$ cat src/rtl/mem_bus_arbiter.sv
// Round-robin arbiter sharing one 128-bit memory bus between the I-cache refill port and the D-cache/LSU port.
// One outstanding transaction; the grant is held until the memory responds.
module mem_bus_arbiter #(
  parameter int unsigned BUS_ADDRESS_WIDTH = 20,
  parameter int unsigned BUS_DATA_WIDTH    = 128
) (
  input  logic                            clk_i,
  input  logic                            rst_ni,
  input  logic [BUS_ADDRESS_WIDTH-1:4]    i_addr_i,
  input  logic                            i_valid_i,
  output logic                            i_valid_o,
  input  logic [BUS_ADDRESS_WIDTH-1:4]    d_addr_i,
  input  logic                            d_we_i,
  input  logic [BUS_DATA_WIDTH-1:0]       d_wdata_i,
  input  logic                            d_valid_i,
  output logic                            d_valid_o,
  output logic [BUS_DATA_WIDTH-1:0]       rdata_o,
  output logic [BUS_ADDRESS_WIDTH-1:4]    mem_addr_o,
  output logic                            mem_we_o,
  output logic [BUS_DATA_WIDTH-1:0]       mem_wdata_o,
  output logic                            mem_valid_o,
  input  logic [BUS_DATA_WIDTH-1:0]       mem_rdata_i,
  input  logic                            mem_valid_i,
  output logic                            spurious_o
);

  typedef enum logic [1:0] {
    IDLE,
    BUSY_I,
    BUSY_D
  } state_t;

  state_t state_q, state_d;
  logic   last_grant_d_q;
  logic   mask_i_q, mask_d_q;
  logic   grant_i, grant_d;
  logic   elig_i, elig_d;

  assign rdata_o = mem_rdata_i;
  assign elig_i  = i_valid_i & ~mask_i_q;
  assign elig_d  = d_valid_i & ~mask_d_q;

  always_ff @(posedge clk_i or negedge rst_ni) begin
    if (!rst_ni) begin
      state_q <= IDLE;
    end else begin
      state_q <= state_d;
    end
  end

  always_comb begin
    state_d   = state_q;
    grant_i   = 1'b0;
    grant_d   = 1'b0;
    i_valid_o = 1'b0;
    d_valid_o = 1'b0;
    case (state_q)
      IDLE: begin
        // On a tie the port that did not win last time goes first.
        grant_i = elig_i & (~elig_d | last_grant_d_q);
        grant_d = elig_d & ~grant_i;
        if (grant_i) begin
          state_d = BUSY_I;
        end else if (grant_d) begin
          state_d = BUSY_D;
        end
      end
      BUSY_I: begin
        if (mem_valid_i) begin
          i_valid_o = 1'b1;
          state_d   = IDLE;
        end
      end
      BUSY_D: begin
        if (mem_valid_i) begin
          d_valid_o = 1'b1;
          state_d   = IDLE;
        end
      end
      default: state_d = IDLE;
    endcase
  end

  always_ff @(posedge clk_i or negedge rst_ni) begin
    if (!rst_ni) begin
      mem_addr_o     <= '0;
      mem_we_o       <= 1'b0;
      mem_wdata_o    <= '0;
      mem_valid_o    <= 1'b0;
      last_grant_d_q <= 1'b1;
      mask_i_q       <= 1'b0;
      mask_d_q       <= 1'b0;
      spurious_o     <= 1'b0;
    end else begin
      // Masks live for exactly the one IDLE cycle after a port's response.
      mask_i_q <= i_valid_o;
      mask_d_q <= d_valid_o;
      if (grant_i) begin
        mem_addr_o     <= i_addr_i;
        mem_we_o       <= 1'b0;
        mem_wdata_o    <= '0;
        mem_valid_o    <= 1'b1;
        last_grant_d_q <= 1'b0;
      end else if (grant_d) begin
        mem_addr_o     <= d_addr_i;
        mem_we_o       <= d_we_i;
        mem_wdata_o    <= d_wdata_i;
        mem_valid_o    <= 1'b1;
        last_grant_d_q <= 1'b1;
      end else if (i_valid_o || d_valid_o) begin
        mem_valid_o <= 1'b0;
      end
      if (state_q == IDLE && mem_valid_i) begin
        spurious_o <= 1'b1;
      end
    end
  end

endmodule
$ cat config.mk
export PLATFORM = ihp-sg13g2
export DESIGN_NAME = mem_bus_arbiter
export DESIGN_NICKNAME = d
export VERILOG_FILES = /design/src/rtl/mem_bus_arbiter.sv
export SDC_FILE = /design/constraint.sdc
export NUM_CORES = 1
export LEC_CHECK = 0
export BUFFER_PORTS_ARGS = -buffer_cell sg13g2_buf_2
export CORE_ASPECT_RATIO = 0.75
export CORE_MARGIN = 25
export CORE_UTILIZATION = 45
export CTS_CLUSTER_DIAMETER = 150
export DETAILED_ROUTE_END_ITERATION = 8
export GPL_ROUTABILITY_DRIVEN = 1
export PLACE_DENSITY = 0.94
export SYNTH_ARGS = -nofsm -noshare
export SYNTH_HDL_FRONTEND = slang
export SYNTH_SLANG_ARGS = --single-unit
$ cat constraint.sdc
create_clock -name clk_i -period 1.6 [get_ports clk_i]
set_clock_uncertainty 0.05 [all_clocks]
set_input_delay 0.24 -clock clk_i [delete_from_list [all_inputs] [get_ports clk_i]]
set_output_delay 0.24 -clock clk_i [all_outputs]
set_load 0.02 [all_outputs]
==> summary by stage, run 1 <==
Timing
Setup violations remaining at the end of the flow were counted as 0. The number of max-fanout violations in the final report is 1. The hold violation count in the final report was 0. For the pin with the worst max-slew slack, the measured transition is 229 ps. The clock period could shrink to 1390 ps. The part of the cycle the worst path needs is 0.869. The sum of negative setup slack is 0 ps. The number of max-slew violations in the final report is 0. Hold is met by 9.67 ps. Static timing analysis puts the maximum clock frequency at 0.719 GHz. The worst relative slew slack is 0.909. Setup repair after global routing left no endpoint under its margin.

Clock tree
For the worst-skew pair, the clock arrives at the later sink with an insertion delay of 360 ps. The root buffer cell chosen for the clock tree is buf_8. The number of setup buffers added after CTS is 0. The clock-pin slew reported for the worst setup and hold paths after clock tree synthesis is 20 ps. After clock tree synthesis, the repair step resized 0 gates. The TritonCTS sink count is 152. TritonCTS built the clock tree.

The number of buffers inserted by hold repair at cts is 62. The number of levels the H-tree was split into is 5. The number of clock buffers added by TritonCTS is 49. Counting along the longest clock path gives a buffer depth of 3.

Layout
The share of layout cells above drive strength 1 is 0.327. After filler insertion, the fill cell instance count of the layout stands at 1,193. 0 antenna diodes ended up in the layout. In the layout the commonest cells are 322 x buf_2, 163 x o21ai_1, 152 x dfrbpq_1, 148 x nand2_1, 139 x inv_1.

The net count of the finished layout is 1,441. The commonest non-fill, non-tap cell in the layout is buf_2. The layout-stage area growth over the synthesis result is 38.4%. The non-filler instance count after layout is 1,153.

Place
After detailed placement, the design holds a cell count of 1,026. Routability-driven placement finished with a final weighted congestion of 0.637. The post-detailed-placement half-perimeter wirelength is 29,300 um.

During placement, the flow inserted port buffers numbering 314.

Pwr
The design draws 16.9 mW. The maximum vdd drop is 17.4 mV. The reported leakage power is 774 nW. In this run the power density over the cells is 980 nW/um^2.

Synth
After synthesis the netlist holds a flip-flop and latch count of 152. Of the synthesized area, sequential elements account for 0.598. The synthesized area is 12,400 um^2. When the netlist entered floorplanning its net count stood at 1,085. In this run, distinct cell masters in the synthesized netlist total 19. For this run, the number of Yosys warnings is 1. The instance count of the mapped netlist is 791. In this run the mean area of a mapped cell was 15.7 um^2.

Worst setup path
The cell that appears most often on the critical path is buf_1. The kind of cell adding the most delay to the critical path is buffers and inverters. The type of element capturing the critical path is a register.

The worst setup path is launched from a register. The classification of the worst setup path is reg2reg. The slowest stage cell on the critical path is dfrbpq_1. The worst-path maximum fanout is 8. Data on the critical path arrives at its endpoint at 1550 ps. On the worst path, the slowest cell contributes a delay of 210 ps. The number of buffers and inverters on the critical path is 3. At the worst endpoint, the required time is 1760 ps. Traced cell by cell, the critical path runs through or2_1, a21oi_2, nand2_1, buf_2, buf_1, buf_1, o21ai_1.

GRT
The wire length of the first global-routing pass is 53,600 um. The combined global-route utilization of all metal layers is 0.104. The sum of overflow across all layers after global routing is 0. The initial antenna violation count is 0. Entering global routing, the biggest net connects 17 pins. The via count of the first global-routing pass is 6,701.

Die
The die outline area is 47,000 um^2. 571 I/O pins were placed. The floorplan has 37 rows. The design received a total of 0 well taps at floorplan.

In this run the standard cell core region covers 26,800 um^2. The die width is 242 um. The initial utilization of the core area, before any placement, comes to 0.465. Measured along the y axis, the die boundary spans 194 um.

Drt
The via count is 6,648. The count of antenna-violating nets left after detailed routing is 0. The first detailed-routing pass took 4 iterations. Dividing the detail-routed wire length by the instance count gives 34.0 um. After detailed routing, the number of remaining DRC violations is 0. After detailed routing, the total wire length is 39,200 um. The count of routing violations after the opening detailed-route iteration is 522.

The mean number of vias per cell is 5.77.

Outcome
The run finished, with violations left. The final reports fail on max-fanout violations.

Job
The number of max-cap violations is 0.

Min path
The type of the tightest min-delay check is in2reg.
==> worst register-to-register path, stage by stage (launching register included) <==
cell      delay, ps
dfrbpq_1        210
or2_1           150
a21oi_2          90
nand2_1         110
buf_2           140
buf_1           160
buf_1           190
o21ai_1         150
==> through the flow <==
step	cell area, um^2	setup slack (ps)	utilization
3_5_place_dp	14500	163	0.543
2_1_floorplan	12400	560	-
5_1_grt	17200	132	0.643
6_report	17200	210	0.643
4_1_cts	17100	263	0.638
3_3_place_gp	14500	205	0.543
==> synthesized netlist by cell type <==
cell type  number  area [um^2]
nor3_1          1         9.07
inv_1         131          713
o21ai_1       163         1480
a21o_1          3         38.1
mux2_1          1         18.1
or2_1           1         9.07
buf_16          1         45.4
buf_4           3         43.5
a21oi_2         1         14.5
and3_1          1         12.7
buf_1         139         1010
buf_8          10          236
dfrbpq_1      152         7450
nand2b_1        3         27.2
buf_2          12          109
nor2_1         19          138
nand2_1       148         1070
nor2b_1         1         9.07
nand3b_1        1         12.7
==> state kept, by name, summed over array words and instances, names as in the netlist <==
signal          cells
mem_we_o            1
mem_valid_o         1
last_grant_d_q      1
mem_wdata_o       128
state_q             2
mask_d_q            1
mask_i_q            1
spurious_o          1
mem_addr_o         16
==> where the power goes <==
group | internal, mW | switching, mW | total (mW)
registers | 7.33 | 0.572 | 7.90
clock network | 2.98 | 1.30 | 4.28
logic | 1.69 | 3.01 | 4.70
total | 12.0 | 4.89 | 16.9
==> worst paths after layout <==
| kind | from | endpoint | slack, ps | cells past startpoint |
|---|---|---|---|---|
| min in group asynchronous | rst_ni | mem_wdata_o[73]$_DFFE_PN0P_ | 260 | 2 |
| min | d_wdata_i[46] | mem_wdata_o[46]$_DFFE_PN0P_ | 10 | 3 |
| max reg2reg | state_q[1]$_DFFE_PN0P_ | mem_wdata_o[18]$_DFFE_PN0P_ | 210 | 7 |
| max | state_q[1]$_DFFE_PN0P_ | mem_wdata_o[18]$_DFFE_PN0P_ | 210 | 7 |
| max in group asynchronous | rst_ni | mem_addr_o[16]$_DFFE_PN0P_ | 880 | 3 |
| min reg2reg | mem_wdata_o[100]$_DFFE_PN0P_ | mem_wdata_o[100]$_DFFE_PN0P_ | 230 | 2 |
==> cell type report <==
cell class                      instances  area [um^2]  share of cell area
Clock buffer                           49         1500              0.0873
Clock inverter                          8         43.5             0.00253
Inverter                              131          713              0.0414
Multi-Input combinational cell        343         2840               0.165
Sequential cell                       152         7450               0.432
Timing Repair Buffer                  470         4680               0.271
==> routing by layer <==
layer,vias to the layer above,global-route usage,routed length (um)
Metal1,3149,-,-
Metal2,3256,0.231,19100
Metal3,235,0.181,18600
Metal4,8,0.00711,1450
Metal5,-,0.00148,152
==> kinds of logic (layout without fill, tap and decap cells) <==
logic type             count (synthesis)  count (layout)  share of synthesized area
buffers and inverters                296             658                      0.173
AND/OR/NAND/NOR                      175             175                      0.104
AO/OA/AOI/OAI                        167             167                      0.123
flip-flops                           152             152                      0.598
multiplexers                           1               1                    0.00146
No activity file was read; power rests on OpenSTA's default activity.
==> run 2: changes to the inputs <==
Settings changed: CORE_UTILIZATION 45 to 25, PLACE_DENSITY 0.94 to 0.6.
==> run 2 against run 1 <==
  * The run still ends with max-fanout violations unresolved
  * Routed wire length down 0.29%
  * Sequential share of layout area shrank 2.5 points
  * Clock power is 2% higher
  * Register-to-register slack better by 90 ps
  * First-iteration DRC count down 27%
  * Via count shrank 2.7%
  * Largest cell class unchanged
  * Largest power group unchanged
==> summary by stage, run 2 (same netlist as run 1, synthesis figures left out) <==
Worst setup path
The worst-path maximum fanout was 4 (-4). The worst path buffer plus inverter count is 4 (+1). The reg-to-reg critical path endpoint is mem_wdata_o[40]$_DFFE_PN0P_.

The cell seen most often among critical-path stages is buf_2. The startpoint identified for the worst register-to-register timing path is state_q[0]$_DFFE_PN0P_. STA classifies the critical path startpoint as an input pin. The largest individual stage delay along the critical path comes from the cell dlygate4sd3_1.

The critical path goes through dlygate4sd3_1, buf_2, inv_1, nor3_1, buf_2. On the critical path the largest part of the delay comes from buffers and inverters. The highest cell delay on the worst timing path is 370 ps (+160 ps). The arrival time of the worst setup path came to 1120 ps (-430 ps).

The data required time of the worst path was 1310 ps (-450 ps). The cell count of the worst reg-to-reg path was 7 (unchanged). The classification of the worst setup path is in2out.

The setup slack of the most critical reg-to-reg path is 300 ps (+90 ps). The type of element capturing the critical path is an output pin.

Layout
The footprint of the multi-input gates is 2840 um^2 (unchanged). In the layout the commonest cells are 327 x buf_2, 163 x o21ai_1, 152 x dfrbpq_1, 148 x nand2_1, 139 x inv_1. The commonest non-fill, non-tap cell in the layout is buf_2. The top register by number of flip-flops is mem_wdata_o. The non-filler instance count after layout is 1,216 (+5.5%). The sequential standard cell area came to 7450 um^2 (unchanged). The share of layout cells above drive strength 1 is 0.317 (-0.0104).

The total of fill cells in the finished design is 3,060 (+160%). Relative to the synthesized area, the layout overhead comes to 46.9%. The largest registers in the layout are mem_wdata_o (128), mem_addr_o (16), state_q (2).

The number of flip-flops in the largest register is 128 (unchanged). The final net count is 1,504 (+4.4%). The diode insertion count for antenna repair is 0 (unchanged).

Clock tree
The clock buffer count from CTS came to 49 (unchanged). The buffer type at the clock tree root is buf_8. The TritonCTS clock tree is built.

The clock-pin slew reported for the worst setup and hold paths after clock tree synthesis is 30 ps (about the same). The buffer count from post-CTS setup fixing came to 0 (unchanged). The number of buffers inserted by hold repair at cts is 127 (+100%). The post-CTS resize count is 0 (unchanged). The number of levels the H-tree was split into came to 5 (unchanged). The buffer levels on the longest clock path is 3 (unchanged). The clock latency reported for the late side of the worst-skew pair is 370 ps (about the same).

The TritonCTS sink count came to 152 (unchanged).

Timing
The final number of setup-violating endpoints is 0 (unchanged). The part of the cycle the worst path needs is 0.880 (+0.0110). The number of max-fanout violations in the final report came to 1 (unchanged). The hold violation count in the final report is 0 (unchanged). The transition time at the pin with the least slew margin came to 246 ps (+17.2 ps). The number of max-slew violations in the final report is 0 (unchanged). Setup repair after global routing left no endpoint under its margin. The sum of negative setup slack is 0 ps (unchanged). The worst relative slew slack was 0.902 (-0.00687).

The final critical-path required period is 1410 ps (+17.6 ps). The maximum achievable frequency is 0.710 GHz (-1.2%).

Die
The total core area is 48,500 um^2 (+81%). The row count came to 50 (+35%). The die extent in y is 243 um (+25%). The initial standard-cell utilization of the core is 0.256 (-0.208). The inserted tap cell count is 0 (unchanged). The die outline area is 74,800 um^2 (+59%).

The die width is 308 um (+27%). The count of boundary I/O pins is 571 (unchanged).

Pwr
The maximum vdd drop was 17.0 mV (-2.1%). The power density over the cells is 928 nW/um^2 (-5.2%). The reported leakage power is 2040 nW (+160%).

Place
The post-placement cell count is 1,031 (+0.49%). The final RePlAce weighted congestion is 0.614 (-3.7%). The post-detailed-placement half-perimeter wirelength is 30,300 um (+3.4%). The number of port buffers is 314 (unchanged).

Drt
The count of routing violations after the opening detailed-route iteration is 379 (-27%). The wire length on Metal4 was 527 um (-64%). The first-pass iteration count of the detailed router is 4 (unchanged).

The Metal2 wire length is 19,500 um (+2.4%). The total wire length is 39,100 um (-0.29%). The count of antenna-violating nets left after detailed routing is 0 (unchanged). The DRC violation count after routing is 0 (unchanged). The mean number of vias per cell is 5.32 (-7.7%). The via count is 6,469 (-2.7%).

The Metal3 wire length is 19,000 um (+2.3%). The average wire per standard cell was 32.2 um (-5.5%).

GRT
The via count of the first global-routing pass came to 7,154 (+6.8%). The initial antenna violation count came to 0 (unchanged). The combined global-route utilization of all metal layers is 0.0670 (-0.0367). The sum of overflow across all layers after global routing is 0 (unchanged).

The largest net degree at the start of global routing is 17 (unchanged). The wire length of the first global-routing pass is 55,600 um (+3.8%).

Min path
The path with the worst hold slack has its endpoint at mem_wdata_o[102]$_DFFE_PN0P_. The critical hold path startpoint is d_wdata_i[102]. The type of the tightest min-delay check is in2reg.

The cell depth of the worst min-delay path is 3 (unchanged).

Outcome
The checks that failed: max-fanout violations. The run finished, with violations left.

Job
The number of max-cap violations is 0 (unchanged).
==> run 2: cell types whose count changed in the layout (fill, tap and decap cells not counted), sizes merged <==
cell         previous run  this run
dlygate4sd3            70       128
buf                   449       454
==> run 2: worst min-delay path, delay by kind of cell <==
| family | cells | cell delay, ps |
|---|---|---|
| buffers and inverters | 2 | 110 |
| AOI/OAI and AO/OA | 1 | 70 |
==> run 2: cell type report <==
| cell class | count | share of cell area |
|---|---|---|
| sequential | 152 | 0.407 |
| clock inverter | 8 | 0.00238 |
| timing repair buffer | 533 | 0.314 |
| clock buffer | 49 | 0.0823 |
| inverter | 131 | 0.0390 |
| multi-input combinational | 343 | 0.155 |
==> run 2: worst max path at each step <==
stage,cells past startpoint,end,slack (ps),startpoint
after global placement,8,mem_wdata_o[56]$_DFFE_PN0P_,250,i_valid_i
after detailed placement,8,mem_wdata_o[56]$_DFFE_PN0P_,240,i_valid_i
after CTS,5,i_valid_o,200,mem_valid_i
after global routing,5,i_valid_o,110,mem_valid_i
final,5,i_valid_o,190,mem_valid_i
after floorplan,8,mem_wdata_o[100]$_DFFE_PN0P_,560,d_valid_i
==> run 2: power by group <==
part	total, mW	switching (mW)	internal, mW
sequential	7.84	0.511	7.32
clock	4.36	1.38	2.98
combinational	4.78	2.95	1.84
==> run 2: through the flow <==
| stage | util | setup WS [ps] | total power, mW | hold slack (ps) | instance area (um^2) |
|---|---|---|---|---|---|
| after floorplan | - | 560 | 10.5 | 217 | 12400 |
| after global placement | 0.302 | 245 | 12.4 | 221 | 14600 |
| after detailed placement | 0.302 | 241 | 12.5 | 225 | 14600 |
| after CTS | 0.376 | 197 | 17.1 | 0.153 | 18300 |
| after global routing | 0.377 | 108 | 17.8 | 8.65 | 18300 |
| final | 0.377 | 192 | 17.0 | 25.6 | 18300 |
==> run 2: per-layer routing <==
layer	track usage	up-vias	share of wire
Metal1	-	3269	-
Metal4	0.00185	2	0.013
Metal5	0.000414	-	0.0018
Metal3	0.119	98	0.49
Metal2	0.149	3100	0.50
